### src/rtl/obs_mult_seq_30bit.sv
// Sequenced N x N carry-less polynomial multiplier: one shared N/2 x N/2 core
// computes the four even/odd sub-products, which are then interleaved into a 2N-1 bit product.
module obs_mult_seq_30bit #(
    parameter int N = 30
) (
    input  logic             clk,
    input  logic             rst_n,
    input  logic             in_valid,
    output logic             in_ready,
    input  logic [N-1:0]     a_in,
    input  logic [N-1:0]     b_in,
    output logic             out_valid,
    input  logic             out_ready,
    output logic [2*N-2:0]   res_out,
    output logic             busy
);

    localparam int H  = N / 2;
    localparam int PW = N - 1;
    localparam int RW = 2 * N - 1;

    localparam logic [1:0] S_IDLE = 2'd0;
    localparam logic [1:0] S_MUL  = 2'd1;
    localparam logic [1:0] S_COMB = 2'd2;
    localparam logic [1:0] S_DONE = 2'd3;

    logic [1:0]    state_q, state_d;
    logic [1:0]    idx_q, idx_d;
    logic [N-1:0]  a_q, a_d, b_q, b_d;
    logic [PW-1:0] p_q [4];
    logic [PW-1:0] p_d [4];
    logic [RW-1:0] res_q, res_d;

    logic [H-1:0]  ae, ao, be, bo;
    logic [H-1:0]  core_a, core_b;
    logic [PW-1:0] core_p;

    function automatic logic [PW-1:0] clmul_half(input logic [H-1:0] x, input logic [H-1:0] y);
        logic [PW-1:0] acc;
        acc = '0;
        for (int i = 0; i < H; i++) begin
            if (y[i]) acc = acc ^ ({{(PW-H){1'b0}}, x} << i);
        end
        return acc;
    endfunction

    // Even sub-products land on even result bits; the odd cross terms fill the odd bits,
    // and Ao*Bo is shifted up by one even position (x^2).
    function automatic logic [RW-1:0] combine(input logic [PW-1:0] p1, input logic [PW-1:0] p2,
                                              input logic [PW-1:0] p3, input logic [PW-1:0] p4);
        logic [RW-1:0] r;
        r = '0;
        r[0] = p1[0];
        for (int k = 1; k < PW; k++) r[2*k] = p1[k] ^ p4[k-1];
        for (int k = 0; k < PW; k++) r[2*k+1] = p2[k] ^ p3[k];
        r[RW-1] = p4[PW-1];
        return r;
    endfunction

    always_comb begin
        for (int k = 0; k < H; k++) begin
            ae[k] = a_q[2*k];
            ao[k] = a_q[2*k+1];
            be[k] = b_q[2*k];
            bo[k] = b_q[2*k+1];
        end
    end

    // Slot order 0..3 = Ae*Be, Ae*Bo, Ao*Be, Ao*Bo: idx[1] picks the A half, idx[0] the B half.
    assign core_a = idx_q[1] ? ao : ae;
    assign core_b = idx_q[0] ? bo : be;
    assign core_p = clmul_half(core_a, core_b);

    always_comb begin
        state_d = state_q;
        idx_d   = idx_q;
        a_d     = a_q;
        b_d     = b_q;
        p_d     = p_q;
        res_d   = res_q;
        case (state_q)
            S_IDLE: begin
                if (in_valid) begin
                    a_d     = a_in;
                    b_d     = b_in;
                    idx_d   = 2'd0;
                    state_d = S_MUL;
                end
            end
            S_MUL: begin
                p_d[idx_q] = core_p;
                idx_d      = idx_q + 2'd1;
                if (idx_q == 2'd3) state_d = S_COMB;
            end
            S_COMB: begin
                res_d   = combine(p_q[0], p_q[1], p_q[2], p_q[3]);
                state_d = S_DONE;
            end
            S_DONE: begin
                if (out_ready) state_d = S_IDLE;
            end
            default: state_d = S_IDLE;
        endcase
    end

    always_ff @(posedge clk) begin
        if (!rst_n) begin
            state_q <= S_IDLE;
            idx_q   <= 2'd0;
            a_q     <= '0;
            b_q     <= '0;
            res_q   <= '0;
            for (int i = 0; i < 4; i++) p_q[i] <= '0;
        end else begin
            state_q <= state_d;
            idx_q   <= idx_d;
            a_q     <= a_d;
            b_q     <= b_d;
            res_q   <= res_d;
            p_q     <= p_d;
        end
    end

    assign in_ready  = (state_q == S_IDLE);
    assign busy      = (state_q != S_IDLE);
    assign out_valid = (state_q == S_DONE);
    assign res_out   = res_q;

endmodule

### config.mk
export PLATFORM = ihp-sg13g2
export DESIGN_NAME = obs_mult_seq_30bit
export DESIGN_NICKNAME = d
export VERILOG_FILES = /design/src/rtl/obs_mult_seq_30bit.sv
export SDC_FILE = /design/constraint.sdc
export NUM_CORES = 1
export LEC_CHECK = 0
export BUFFER_PORTS_ARGS = -buffer_cell sg13g2_buf_4
export CORE_UTILIZATION = 45
export CTS_CLUSTER_DIAMETER = 60
export DETAILED_ROUTE_END_ITERATION = 10
export GPL_TIMING_DRIVEN = 0
export PLACE_DENSITY_LB_ADDON = 0.12
export SLEW_MARGIN = 20
export SYNTH_ARGS = -nofsm -noshare
export SYNTH_HDL_FRONTEND = slang
export SYNTH_SLANG_ARGS = --single-unit
### constraint.sdc
create_clock -name clk -period 1.4 [get_ports clk]
set_input_delay 0.21 -clock clk [delete_from_list [all_inputs] [get_ports clk]]
set_output_delay 0.21 -clock clk [all_outputs]
set_load 0.02 [all_outputs]
# ---- Word-level counts from Yosys, hierarchy flattened
# Index checks and enable logic that the tools add are counted.
dict set report totals {
  regBits 239
  latch_bits 0
  mem_bits_rw 0
  rom_bits 0
  in_bits 64
  output_inout_bits 62
  elab_cells 124
  memories 0
}
dict set report op_classes {
  addsub 1
  n_mul 0
  div 0
  n_lt_le_gt_ge 2
  n_eq_ne 7
  shifts 0
  mux 26
  bitwise_logic 72
  reduce_logical 7
}
# operator n
set ops {}
lappend ops {{29-bit two-way mux} 15}
lappend ops {{116-bit bitwise mux} 1}
lappend ops {{29-bit demux with 2-bit select} 1}
lappend ops {{1-bit bitwise XOR} 57}
lappend ops {{15-bit two-way mux} 3}
lappend ops {{29-bit by 16-bit bitwise XOR with 29-bit output} 1}
lappend ops {{29-bit by 17-bit bitwise XOR with 29-bit output} 1}
lappend ops {{29-bit by 18-bit bitwise XOR with 29-bit output} 1}
lappend ops {{29-bit by 19-bit bitwise XOR with 29-bit output} 1}
lappend ops {{29-bit by 20-bit bitwise XOR with 29-bit output} 1}
lappend ops {{29-bit by 21-bit bitwise XOR with 29-bit output} 1}
lappend ops {{29-bit by 22-bit bitwise XOR with 29-bit output} 1}
lappend ops {{29-bit by 23-bit bitwise XOR with 29-bit output} 1}
lappend ops {{29-bit by 24-bit bitwise XOR with 29-bit output} 1}
lappend ops {{29-bit by 25-bit bitwise XOR with 29-bit output} 1}
lappend ops {{29-bit by 26-bit bitwise XOR with 29-bit output} 1}
lappend ops {{29-bit by 27-bit bitwise XOR with 29-bit output} 1}
lappend ops {{29-bit by 28-bit bitwise XOR with 29-bit output} 1}
lappend ops {{29-bit bitwise XOR} 1}
lappend ops {{2-bit two-way mux} 4}
lappend ops {{2-bit case mux with 4 select lines} 1}
lappend ops {{2-bit == test (second input constant)} 3}
lappend ops {{2-bit != test (second input constant)} 2}
lappend ops {{2-bit case mux with 2 select lines} 1}
lappend ops {{11 further kinds} 13}

# ---- Longest topological paths before layout
# Gate-level depths: netlist (run 1).
dict set report logic_depth {
  word_depth 31
  mapped_depth 11
  mapped_depth_nobuf 7
}

# ---- Worst setup path before layout (run 1)
# OpenSTA, ideal clock, no wires.
dict set report synth_path {
  path_type {register to register}
  from {reg idx_q[1]}
  to {reg p_q[106] in the netlist's numbering}
  setup_ns 0.129
  arrival_time_ns 1.264
  required_ns 1.271
  slack_ns 0.007
  stages_incl_launch_ff 12
  n_path_buf 4
  period_less_slack_ns 1.393
  path_cell_list {dfrbpq_1 -> buf_16 -> buf_16 -> mux2_1 -> buf_4 -> buf_16 -> nand2_2 -> xor2_1 -> xnor2_1 -> xnor2_1 -> xnor2_1 -> a21oi_1}
}
dict set report synth_between {
  elab_chain_len 22
  elab_cells_between_ends 28
  classes_between {2 x order compare; 14 x mux; 11 x bitwise; 1 x reduce/logical}
}
# element line_no
set synth_lines {}
lappend synth_lines {{start: declaration} 28} ;# logic [1:0] idx_q, idx_d;
lappend synth_lines {{start signal: assignment} 116} ;# idx_q <= idx_d;
lappend synth_lines {{15-bit two-way mux} 70} ;# assign core_a = idx_q[1] ? ao : ae;
lappend synth_lines {{29-bit by 20-bit bitwise XOR with 29-bit output} 42} ;# if (y[i]) acc = acc ^ ({{(PW-H){1'b0}}, x} << i);
lappend synth_lines {{29-bit two-way mux} 42}
lappend synth_lines {{29-bit by 21-bit bitwise XOR with 29-bit output} 42}
lappend synth_lines {{29-bit two-way mux} 42}
lappend synth_lines {{29-bit by 22-bit bitwise XOR with 29-bit output} 42}
lappend synth_lines {{29-bit two-way mux} 42}
lappend synth_lines {{29-bit by 23-bit bitwise XOR with 29-bit output} 42}
lappend synth_lines {{[... 6 more ...]} -}
lappend synth_lines {{29-bit two-way mux} 42}
lappend synth_lines {{29-bit by 27-bit bitwise XOR with 29-bit output} 42}
lappend synth_lines {{29-bit two-way mux} 42}
lappend synth_lines {{29-bit by 28-bit bitwise XOR with 29-bit output} 42}
lappend synth_lines {{29-bit two-way mux} 42}
lappend synth_lines {{29-bit bitwise XOR} 42}
lappend synth_lines {{29-bit two-way mux} 42}
lappend synth_lines {{116-bit bitwise mux (*)} 91} ;# p_d[idx_q] = core_p;
lappend synth_lines {{end signal: assignment} 120} ;# p_q <= p_d;
lappend synth_lines {{end: declaration} 30} ;# logic [PW-1:0] p_q [4];
# Every way passes the cells marked *; elsewhere a longest branch is shown, timed or not.
# A chain may end at the register's enable or synchronous reset.

# ---- Worst setup path after layout (run 1)
dict set report layout_path {
  from {reg idx_q[1]}
  to {reg p_q[100] in the netlist's numbering}
}
dict set report layout_between {
  elab_chain_len 31
  elab_cells_between_ends 37
  classes_between {2 x order compare; 19 x mux; 15 x bitwise; 1 x reduce/logical}
}
# element line_no
set layout_lines {}
lappend layout_lines {{15-bit two-way mux} 70}
lappend layout_lines {{15-bit two-way mux} 42}
lappend layout_lines {{29-bit by 16-bit bitwise XOR with 29-bit output} 42}
lappend layout_lines {{29-bit two-way mux} 42}
lappend layout_lines {{29-bit by 17-bit bitwise XOR with 29-bit output} 42}
lappend layout_lines {{29-bit two-way mux} 42}
lappend layout_lines {{29-bit by 18-bit bitwise XOR with 29-bit output} 42}
lappend layout_lines {{29-bit two-way mux} 42}
lappend layout_lines {{[... 15 more ...]} -}
lappend layout_lines {{29-bit two-way mux} 42}
lappend layout_lines {{29-bit by 27-bit bitwise XOR with 29-bit output} 42}
lappend layout_lines {{29-bit two-way mux} 42}
lappend layout_lines {{29-bit by 28-bit bitwise XOR with 29-bit output} 42}
lappend layout_lines {{29-bit two-way mux} 42}
lappend layout_lines {{29-bit bitwise XOR} 42}
lappend layout_lines {{29-bit two-way mux} 42}
lappend layout_lines {{116-bit bitwise mux (*)} 91}
# Marks and branches as above.

==> impl_metrics.tcl, run 1 <==
set metrics [dict create \
    outcome "finished with violations" \
    failed_checks "negative setup slack" \
    path_class "flip-flop to flip-flop" \
    yosysMostFrequentCell "nand2_1" \
    pre_cts_ws_ns -0.943 \
    drt_wl_total_microns 58400 \
    cts_tree "done" \
    end_kind "flip-flop" \
    die_area_sq_mm 0.0746 \
    overflow 0 \
    yosys-top-cells-area "dfrbpq_1 46%, xnor2_1 12%, nand2_1 9.5%" \
    drv_fanout 0 \
    grt_max_degree 9 \
    grt_pass1_vias 12000 \
    p_int_mw 15.5 \
    yosysSeqAreaShare 0.459 \
    die_w_microns 273 \
    critPathRequiredTime_ns 1.58 \
    grt_pass1_wl_microns 86900 \
    ys_ff_latch 239 \
    period_share 1.24 \
    seqPwrFrac 0.504 \
    yosysUniqueCellTypes 22 \
    crit_arrival_ns 1.91 \
    ir_drop_uv 14700 \
    finalNetCount 2188 \
    cts_root_buf "buf_8" \
    ctsLongestPathBuffers 3 \
    yosys_warnings 1 \
    switching_power_mw 3.40 \
    p_leak_nw 1570 \
    drtAntennaViolNets 0 \
    syn_area_sq_mm 0.0255 \
    synth_commonest_cells "334 x nand2_1, 239 x dfrbpq_1, 219 x xnor2_1" \
    antenna_found_initial 0 \
    fill_cells 2747 \
    routedWlPerCell_microns 27.3 \
    vias 11400 \
    max_cap_viol_count 0 \
    area_growth_pct 39.6 \
    hold_class "input port to flip-flop" \
    initial_utilization 0.458 \
    io_buffers 124 \
    drtPass1Iterations 4 \
    cp-start-kind "flip-flop" \
    combPwrFrac 0.121 \
    htree_levels 3 \
    finalCriticalPeriod_ns 1.73 \
    drive_above_1_share 0.232 \
    synth_top_flop_cell "dfrbpq_1" \
    fp-row-count 62 \
    coreArea_sq_mm 0.0557 \
    tightest_slew_ns 0.326 \
    fp.dieH_microns 273 \
    hold_violations 0 \
    fin_ws_ns -0.333 \
    synth_area_per_cell_sq_um 16.9 \
    cts_buffers 42 \
    diodes 0 \
    netlist.area_leader.share 0.459 \
    setup_viol 102 \
    grtUsageTotal 0.102 \
    synth_area_leader_cell "dfrbpq_1" \
    dp_cells 1971 \
    clkPwrFrac 0.375 \
    ios 126 \
    clkTransAtPathRegs_ns 0.02 \
    num_tap_cells 0 \
    fmaxAchievable_mhz 577 \
    maxSlewViolCount 0 \
    via_per_inst 5.32 \
    hpwl_microns 43900 \
    synth_cells 1513 \
    whs_ns 0.136 \
    p_per_area_mw_per_mm2 530 \
    worst-path-max-fanout 8 \
    finalClockSkew_ns 0.0220 \
    clkLatencyLatePin_ns 0.32 \
    drc 0 \
    routabilityCongestion 0.513 \
    p_sw_frac 0.180 \
    hold_buffers 0 \
    fin_cells 2139 \
    relSlewSlack 0.870 \
    rsz0062_at_grt "true" \
    dr.first_iter.drc_count 555 \
    clock_sinks 239 \
]
-- timing repair --
| action | in CTS | in global routing |
|---|---|---|
| endpoints found under the setup margin | 219 | 203 |
| resized for setup | 274 | 76 |
| pin swaps | 147 | 82 |
| setup buffers | 85 | 30 |
-- cells in the final DEF, fill, tap and decap left out --
cell      count
nand2_1     278
tiehi       239
dfrbpq_1    236
xnor2_1     219
and2_1      185
o21ai_1     172
buf_4       148
buf_1       141
buf_16       91
buf_8        89
mux2_1       89
nand2_2      78
buf_2        49
xor2_1       34
nand3_1      30
a21oi_2      24
inv_2         8
a21oi_1       7
nor2_1        5
inv_1         3
mux2_2        3
dfrbpq_2      3
nor3_1        2
nor2b_1       2
nor3_2        1
nor2_2        1
a22oi_1       1
inv_4         1
-- stage by stage --
step                area, sq um  total power, mW  utilization  setup TNS, ns
floorplan                 27200             10.6            -              0
global placement          29000             11.1        0.522         -28.29
detailed placement        29700             11.1        0.534        -100.61
CTS                       34900             18.8        0.627         -20.76
global route              35600             19.4        0.640         -31.56
finish                    35600             18.9        0.640         -22.69
-- critical path: stages, from the launching register on --
cell	delay [ns]
dfrbpq_2	0.20
buf_16	0.08
buf_16	0.06
buf_16	0.07
mux2_1	0.17
buf_8	0.09
buf_16	0.07
buf_16	0.07
buf_2	0.08
nand2_2	0.04
xnor2_1	0.10
xnor2_1	0.14
xnor2_1	0.12
xnor2_1	0.13
buf_8	0.12
a21oi_2	0.05
-- registers in the layout (all words and copies together), names as in the netlist --
signal   flops
state_q      2
p_q        116
a_q         30
res_out     59
idx_q        2
b_q         30
-- worst paths after layout --
path / depth (start not counted) / to / startpoint / slack, ns
worst max-delay path: 15 / p_q[100] / idx_q[1] / -0.33
worst max register to register: 15 / p_q[100] / idx_q[1] / -0.33
worst min-delay path: 3 / state_q[0] / in_valid / 0.14
worst min register to register: 2 / p_q[70] / p_q[70] / 0.29
-- per-layer routing --
metal / part of all wire / vias up / global-route usage / wire length [microns]
Metal1: - / 6037 / - / -
Metal2: 0.51 / 5088 / 0.240 / 29900
Metal3: 0.45 / 250 / 0.169 / 26400
Metal4: 0.037 / 2 / 0.00466 / 2160
Metal5: 0.000051 / - / 0 / 3
-- kinds of logic after synthesis --
family          after synthesis  synth area share
simple gates                582             0.185
xor+xnor                    253             0.144
mux                          92            0.0654
other cells                   1          0.000284
buf+inv                     142            0.0742
compound gates              204            0.0726
flops                       239             0.459
-- area by class of cell --
cell class                      count  area, sq um  area share
Buffer                            133         2400      0.0675
Clock buffer                       51         2100      0.0588
Clock inverter                      8         59.9     0.00168
Inverter                            4         25.4    0.000713
Multi-Input combinational cell   1131        12200       0.344
Sequential cell                   239        11700       0.329
Tie cell                          239         1730      0.0487
Timing Repair Buffer              334         5340       0.150
-- power groups by stage --
stage	Sequential (mW)	Clock [mW]	Combinational, mW
2_1_floorplan	9.58	0	1.03
3_3_place_gp	9.60	0	1.45
3_5_place_dp	9.60	0	1.54
4_1_cts	9.53	7.14	2.16
5_1_grt	9.54	7.40	2.44
6_report	9.53	7.08	2.29
No activity file was read; power rests on OpenSTA's default activity.
==> run 2: changes to the inputs <==
--- a/config.mk
+++ b/config.mk
@@ -5,10 +5,10 @@
 export SDC_FILE = /design/constraint.sdc
 export NUM_CORES = 1
 export LEC_CHECK = 0
-export BUFFER_PORTS_ARGS = -buffer_cell sg13g2_buf_4
 export CORE_UTILIZATION = 45
 export CTS_CLUSTER_DIAMETER = 60
 export DETAILED_ROUTE_END_ITERATION = 10
+export DONT_BUFFER_PORTS = 1
 export GPL_TIMING_DRIVEN = 0
 export PLACE_DENSITY_LB_ADDON = 0.12
 export SLEW_MARGIN = 20
==> run 2 against run 1 <==
  * The run still ends with negative setup slack unresolved
  * Largest cell class unchanged
  * Clock-buffer cell count increased by 3
  * Clock power increased by 3.1%
  * Core utilization down 4.4 points
  * Sequential power about the same
  * Via count shrank 5.1%
  * Critical path depth is 2 lower
  * Critical endpoint is now p_q[40]
  * Sequential share of layout area up 2.4 points
  * Flip-flop and latch count unchanged
  * First-iteration DRC count down 3.1%
==> impl_metrics.tcl, run 2 (synthesis results as in run 1) <==
set metrics [dict create \
    max_cap_viol_count 0 \
    outcome "finished with violations" \
    end_kind "flip-flop" \
    drtPass1Iterations 4 \
    cts_tree "done" \
    clkLatencyLatePin_ns 0.32 \
    overflow 0 \
    final_cell_mix "286 x nand2_1, 239 x tiehi, 237 x dfrbpq_1" \
    diodes 0 \
    io_buffers 0 \
    p_leak_nw 1680 \
    fp.dieH_microns 273 \
    largest_register_ffs 116 \
    vias 10800 \
    tightest_slew_ns 0.309 \
    fill_cells 2865 \
    setup_viol 104 \
    p_total_mw 18.9 \
    path_class "flip-flop to flip-flop" \
    routabilityCongestion 0.514 \
    crit_arrival_ns 1.94 \
    final_area_sq_mm 0.0332 \
    drtAntennaViolNets 0 \
    critPathLaunch "idx_q[0]" \
    clock_sinks 239 \
    antenna_found_initial 0 \
    cpPeakStageDelay_ns 0.21 \
    mostFrequentLayoutCell "nand2_1" \
    hold_path_startpoint "in_valid" \
    grt_max_degree 9 \
    routedWlPerCell_microns 28.7 \
    p_per_area_mw_per_mm2 569 \
    relSlewSlack 0.877 \
    cp-start-kind "flip-flop" \
    via_per_inst 5.43 \
    cts_root_buf "buf_8" \
    ir_drop_uv 28300 \
    hold_violations 0 \
    die_area_sq_mm 0.0746 \
    grt_pass1_vias 11300 \
    drc 0 \
    drt_wl_total_microns 57100 \
    grt_pass1_wl_microns 84000 \
    hold_class "input port to flip-flop" \
    area_growth_pct 30.1 \
    critical-path-slowest-cell "xnor2_1" \
    dp_cells 1847 \
    finalCriticalPeriod_ns 1.75 \
    worst-path-max-fanout 8 \
    period_share 1.25 \
    htree_levels 3 \
    metal3_length_microns 26600 \
    top_register "p_q" \
    cp_top_family "XOR/XNOR gates" \
    grtUsageTotal 0.0999 \
    maxSlewViolCount 0 \
    metal4_length_microns 1950 \
    coreArea_sq_mm 0.0557 \
    ctsLongestPathBuffers 3 \
    hpwl_microns 43900 \
    fmaxAchievable_mhz 573 \
    fin_ws_ns -0.347 \
    fin_cells 1989 \
    clkTransAtPathRegs_ns 0.03 \
    initial_utilization 0.458 \
    critPathRequiredTime_ns 1.59 \
    fin_util 0.596 \
    routed.top_layer "Metal4" \
    reg2reg_from "idx_q[0]" \
    cp_num_buf_inv 6 \
    failed_checks "negative setup slack" \
    finalNetCount 2034 \
    drv_fanout 0 \
    cts_buffers 44 \
    die_w_microns 273 \
    ios 126 \
    hold_buffers 0 \
    crit_chain "buf_8, buf_16, mux2_1, buf_8, buf_8, buf_16, nand2_2, xor2_1, xnor2_1, xnor2_1, xnor2_1, buf_4, a21oi_2" \
    wl_metal2_microns 28600 \
    place_area_sq_mm 0.0279 \
    rsz0062_at_grt "true" \
    drive_above_1_share 0.180 \
    num_tap_cells 0 \
    finalClockSkew_ns 0.0219 \
    dr.first_iter.drc_count 538 \
    fp-row-count 62 \
]
[run 2: cell types whose count changed in the layout (fill, tap and decap cells not counted), moves of 2 or more]
cell,before,now
mux2_2,3,1
nand2_1,278,286
a21oi_2,24,20
nand2_2,78,70
buf_16,91,74
inv_2,8,5
mux2_1,89,91
inv_4,1,4
buf_1,141,111
buf_2,49,43
buf_8,89,98
a21oi_1,7,11
inv_1,3,6
buf_4,148,39
[run 2: what timing repair did]
item,CTS,global route
gates resized for setup,251,74
pin swaps,127,56
setup buffers,69,14
endpoints found under the setup margin,231,194
[run 2: report_power, final]
| group | switching (mW) | internal, mW |
|---|---|---|
| registers | 0.0637 | 9.46 |
| logic | 0.986 | 1.07 |
| clock network | 2.34 | 4.95 |
| total | 3.39 | 15.5 |
[run 2: per-stage QoR]
step                setup TNS, ns  setup WS, ns  hold WS (ns)
finish                     -23.16        -0.347        0.0601
CTS                        -21.65        -0.317        0.0334
detailed placement        -111.73        -0.930         0.290
floorplan                       0       0.00663         0.275
global placement           -40.40        -0.393         0.284
global route               -32.91        -0.424        0.0413
[run 2: metal layers]
layer | up-vias | global-route usage
Metal5 | - | 0
Metal4 | 0 | 0.00489
Metal3 | 235 | 0.170
Metal2 | 4839 | 0.230
Metal1 | 5720 | -
[run 2: worst paths after layout]
kind	end	slack [ns]	cells after the start
setup / recovery	p_q[40]	-0.35	13
hold reg to reg	p_q[74]	0.30	2
setup reg to reg	p_q[40]	-0.35	13
hold / removal	state_q[0]	0.06	2
[run 2: area by class of cell]
cell class                      count  area, sq um  area share
Multi-Input combinational cell   1131        12200       0.367
Sequential cell                   239        11700       0.353
Buffer                            133         2260      0.0682
Tie cell                          239         1730      0.0523
Clock inverter                     11         81.6     0.00246
Inverter                            4         30.8    0.000930
Timing Repair Buffer              178         3000      0.0904
Clock buffer                       54         2170      0.0653
==> run 3: changes to the inputs <==
--- a/config.mk
+++ b/config.mk
@@ -5,6 +5,7 @@
 export SDC_FILE = /design/constraint.sdc
 export NUM_CORES = 1
 export LEC_CHECK = 0
+export ABC_AREA = 1
 export CORE_UTILIZATION = 45
 export CTS_CLUSTER_DIAMETER = 60
 export DETAILED_ROUTE_END_ITERATION = 10
==> run 3 against run 2 <==
  * The flow still finishes with violations (negative setup slack)
  * Core utilization rose by 0.84 points
  * Global-route usage rose by 1.2 points
  * Critical endpoint is now p_q[18]
  * Largest power group unchanged
  * Combinational power increased by 99%
==> impl_metrics.tcl, run 3 <==
set metrics [dict create \
    drtAntennaViolNets 0 \
    netlist.area_leader.share 0.424 \
    max_cap_viol_count 0 \
    rsz0062_at_grt "true" \
    p_per_area_mw_per_mm2 574 \
    drtPass1Iterations 7 \
    cp_num_buf_inv 5 \
    grtUsageTotal 0.111 \
    synth_xor_area_frac 0.136 \
    fp-row-count 65 \
    wl_metal2_microns 36500 \
    grt_max_degree 11 \
    grt_pass1_wl_microns 101000 \
    drt_wl_total_microns 69800 \
    clkTransAtPathRegs_ns 0.03 \
    crit_top_cell "nand2_2" \
    path_class "flip-flop to flip-flop" \
    critical-path-slowest-cell "dfrbpq_2" \
    ctsLongestPathBuffers 3 \
    period_share 1.21 \
    ys_ff_latch 239 \
    cts_root_buf "buf_8" \
    cts_tree "done" \
    die_w_microns 283 \
    yosys.area_share.simple 0.192 \
    synth_area_per_cell_sq_um 15.0 \
    worst-path-max-fanout 8 \
    synth.area.mux_share 0 \
    crit_arrival_ns 1.88 \
    drv_fanout 0 \
    metal3_length_microns 29200 \
    ios 126 \
    mostFrequentLayoutCell "nand2_1" \
    fmaxAchievable_mhz 592 \
    hold_violations 0 \
    finalClockSkew_ns 0.0188 \
    diodes 0 \
    synth_cells 1848 \
    synth_commonest_cells "355 x nand2_1, 239 x dfrbpq_1, 235 x o21ai_1" \
    cpPeakStageDelay_ns 0.19 \
    synth_top_flop_cell "dfrbpq_1" \
    final_cell_mix "259 x nand2_1, 239 x tiehi, 237 x dfrbpq_1" \
    yosys-top-cells-area "dfrbpq_1 42%, xnor2_1 11%, nand2_1 9.3%" \
    p_leak_nw 1800 \
    hold_class "input port to flip-flop" \
    setup_tns_ns -18.97 \
    seq_area_sq_mm 0.0117 \
    yosysMostFrequentCell "nand2_1" \
    grt_pass1_vias 13300 \
    crit_chain "buf_16, buf_16, buf_8, nand2_2, nand2_1, buf_4, buf_8, nor2_1, xnor2_1, xor2_1, nand2_2, nand3_1, nand2_2, nor2_2, nor2_1" \
    io_buffers 0 \
    critPathRequiredTime_ns 1.59 \
    fin_util 0.604 \
    yosys_warnings 1 \
    area_growth_pct 32.8 \
    relSlewSlack 0.896 \
    yosysSeqAreaShare 0.424 \
    fp.dieH_microns 283 \
    htree_levels 3 \
    dp_cells 2196 \
    cp_top_family "simple AND/OR/NAND/NOR gates" \
    antenna_found_initial 0 \
    drc 0 \
    ir_drop_uv 13500 \
    cp-start-kind "flip-flop" \
    hpwl_microns 53300 \
    num_tap_cells 0 \
    cts_buffers 42 \
    finalNetCount 2437 \
    multi_input_area_sq_mm 0.0141 \
    fill_cells 3167 \
    fin_ws_ns -0.288 \
    yosysUniqueCellTypes 26 \
    die_area_sq_mm 0.0800 \
    synth_area_leader_cell "dfrbpq_1" \
    vias 13600 \
    metal4_length_microns 3890 \
    outcome "finished with violations" \
    via_per_inst 5.72 \
    initial_utilization 0.455 \
    dr.first_iter.drc_count 871 \
    routabilityCongestion 0.500 \
    clkLatencyLatePin_ns 0.32 \
    coreArea_sq_mm 0.0607 \
    failed_checks "negative setup slack" \
    finalCriticalPeriod_ns 1.69 \
    largest_register_ffs 116 \
    clock_sinks 239 \
    end_kind "flip-flop" \
    synth-compound-area-share 0.149 \
    routedWlPerCell_microns 29.2 \
    overflow 0 \
    top_register "p_q" \
    fin_cells 2386 \
    synth_comb_area_leader "simple AND/OR/NAND/NOR gates" \
    setup_viol 100 \
    maxSlewViolCount 0 \
    syn_area_sq_mm 0.0276 \
    tightest_slew_ns 0.260 \
    drive_above_1_share 0.265 \
]
run 3: per-layer routing:
| layer | part of all wire | track usage |
|---|---|---|
| Metal2 | 0.52 | 0.280 |
| Metal3 | 0.42 | 0.170 |
| Metal4 | 0.056 | 0.00795 |
| Metal5 | 0.0016 | 0 |
run 3: kinds of logic (layout without fill, tap and decap cells):
logic type      after synthesis  in the layout
xor+xnor                    259            259
other cells                   1            239
buf+inv                     248            548
simple gates                648            648
compound gates              453            453
flops                       239            239
run 3: report_power, final:
| group | internal (mW) | switching (mW) |
|---|---|---|
| Sequential | 9.62 | 0.107 |
| Clock | 4.88 | 2.37 |
| Combinational | 1.86 | 2.23 |
run 3: area by class of cell:
cell class	count	area share
inverters	111	0.0194
repair buffers	245	0.108
multi-input cells	1360	0.384
tie cells	239	0.0473
clock inverters	5	0.00104
plain buffers	135	0.0629
flip-flops and latches	239	0.319
clock buffers	52	0.0583
run 3: final timing paths:
check / start / end / slack (ns) / cells past startpoint
setup / recovery: idx_q[0] / p_q[18] / -0.29 / 15
hold reg to reg: a_q[12] / a_q[12] / 0.29 / 2
setup reg to reg: idx_q[0] / p_q[18] / -0.29 / 15
hold / removal: a_in[7] / a_q[7] / 0.02 / 2
run 3: through the flow:
| stage | total power, mW | instance area [sq um] | worst slack, ns | hold slack, ns |
|---|---|---|---|---|
| floorplan | 11.8 | 29400 | 0.0669 | 0.266 |
| global placement | 12.5 | 29400 | -0.267 | 0.279 |
| detailed placement | 12.7 | 30200 | -0.709 | 0.282 |
| CTS | 20.7 | 35400 | -0.255 | 0.000514 |
| global route | 21.7 | 36700 | -0.358 | 0.00117 |
| finish | 21.1 | 36700 | -0.288 | 0.0246 |
run 3: worst register-to-register path: stages (launching register included):
cell      delay [ns]
dfrbpq_2        0.19
buf_16          0.09
buf_16          0.08
buf_8           0.08
nand2_2         0.04
nand2_1         0.05
buf_4           0.10
buf_8           0.10
nor2_1          0.09
xnor2_1         0.19
xor2_1          0.17
nand2_2         0.07
nand3_1         0.05
nand2_2         0.13
nor2_2          0.07
nor2_1          0.04
run 3: repair_timing:
action / 4_1_cts / 5_1_grt
hold endpoints to repair: 4 / 8
endpoints found under the setup margin: 220 / 183
pin swaps: 121 / 100
hold buffers: 4 / 8
setup buffers: 86 / 34
resized for setup: 356 / 152
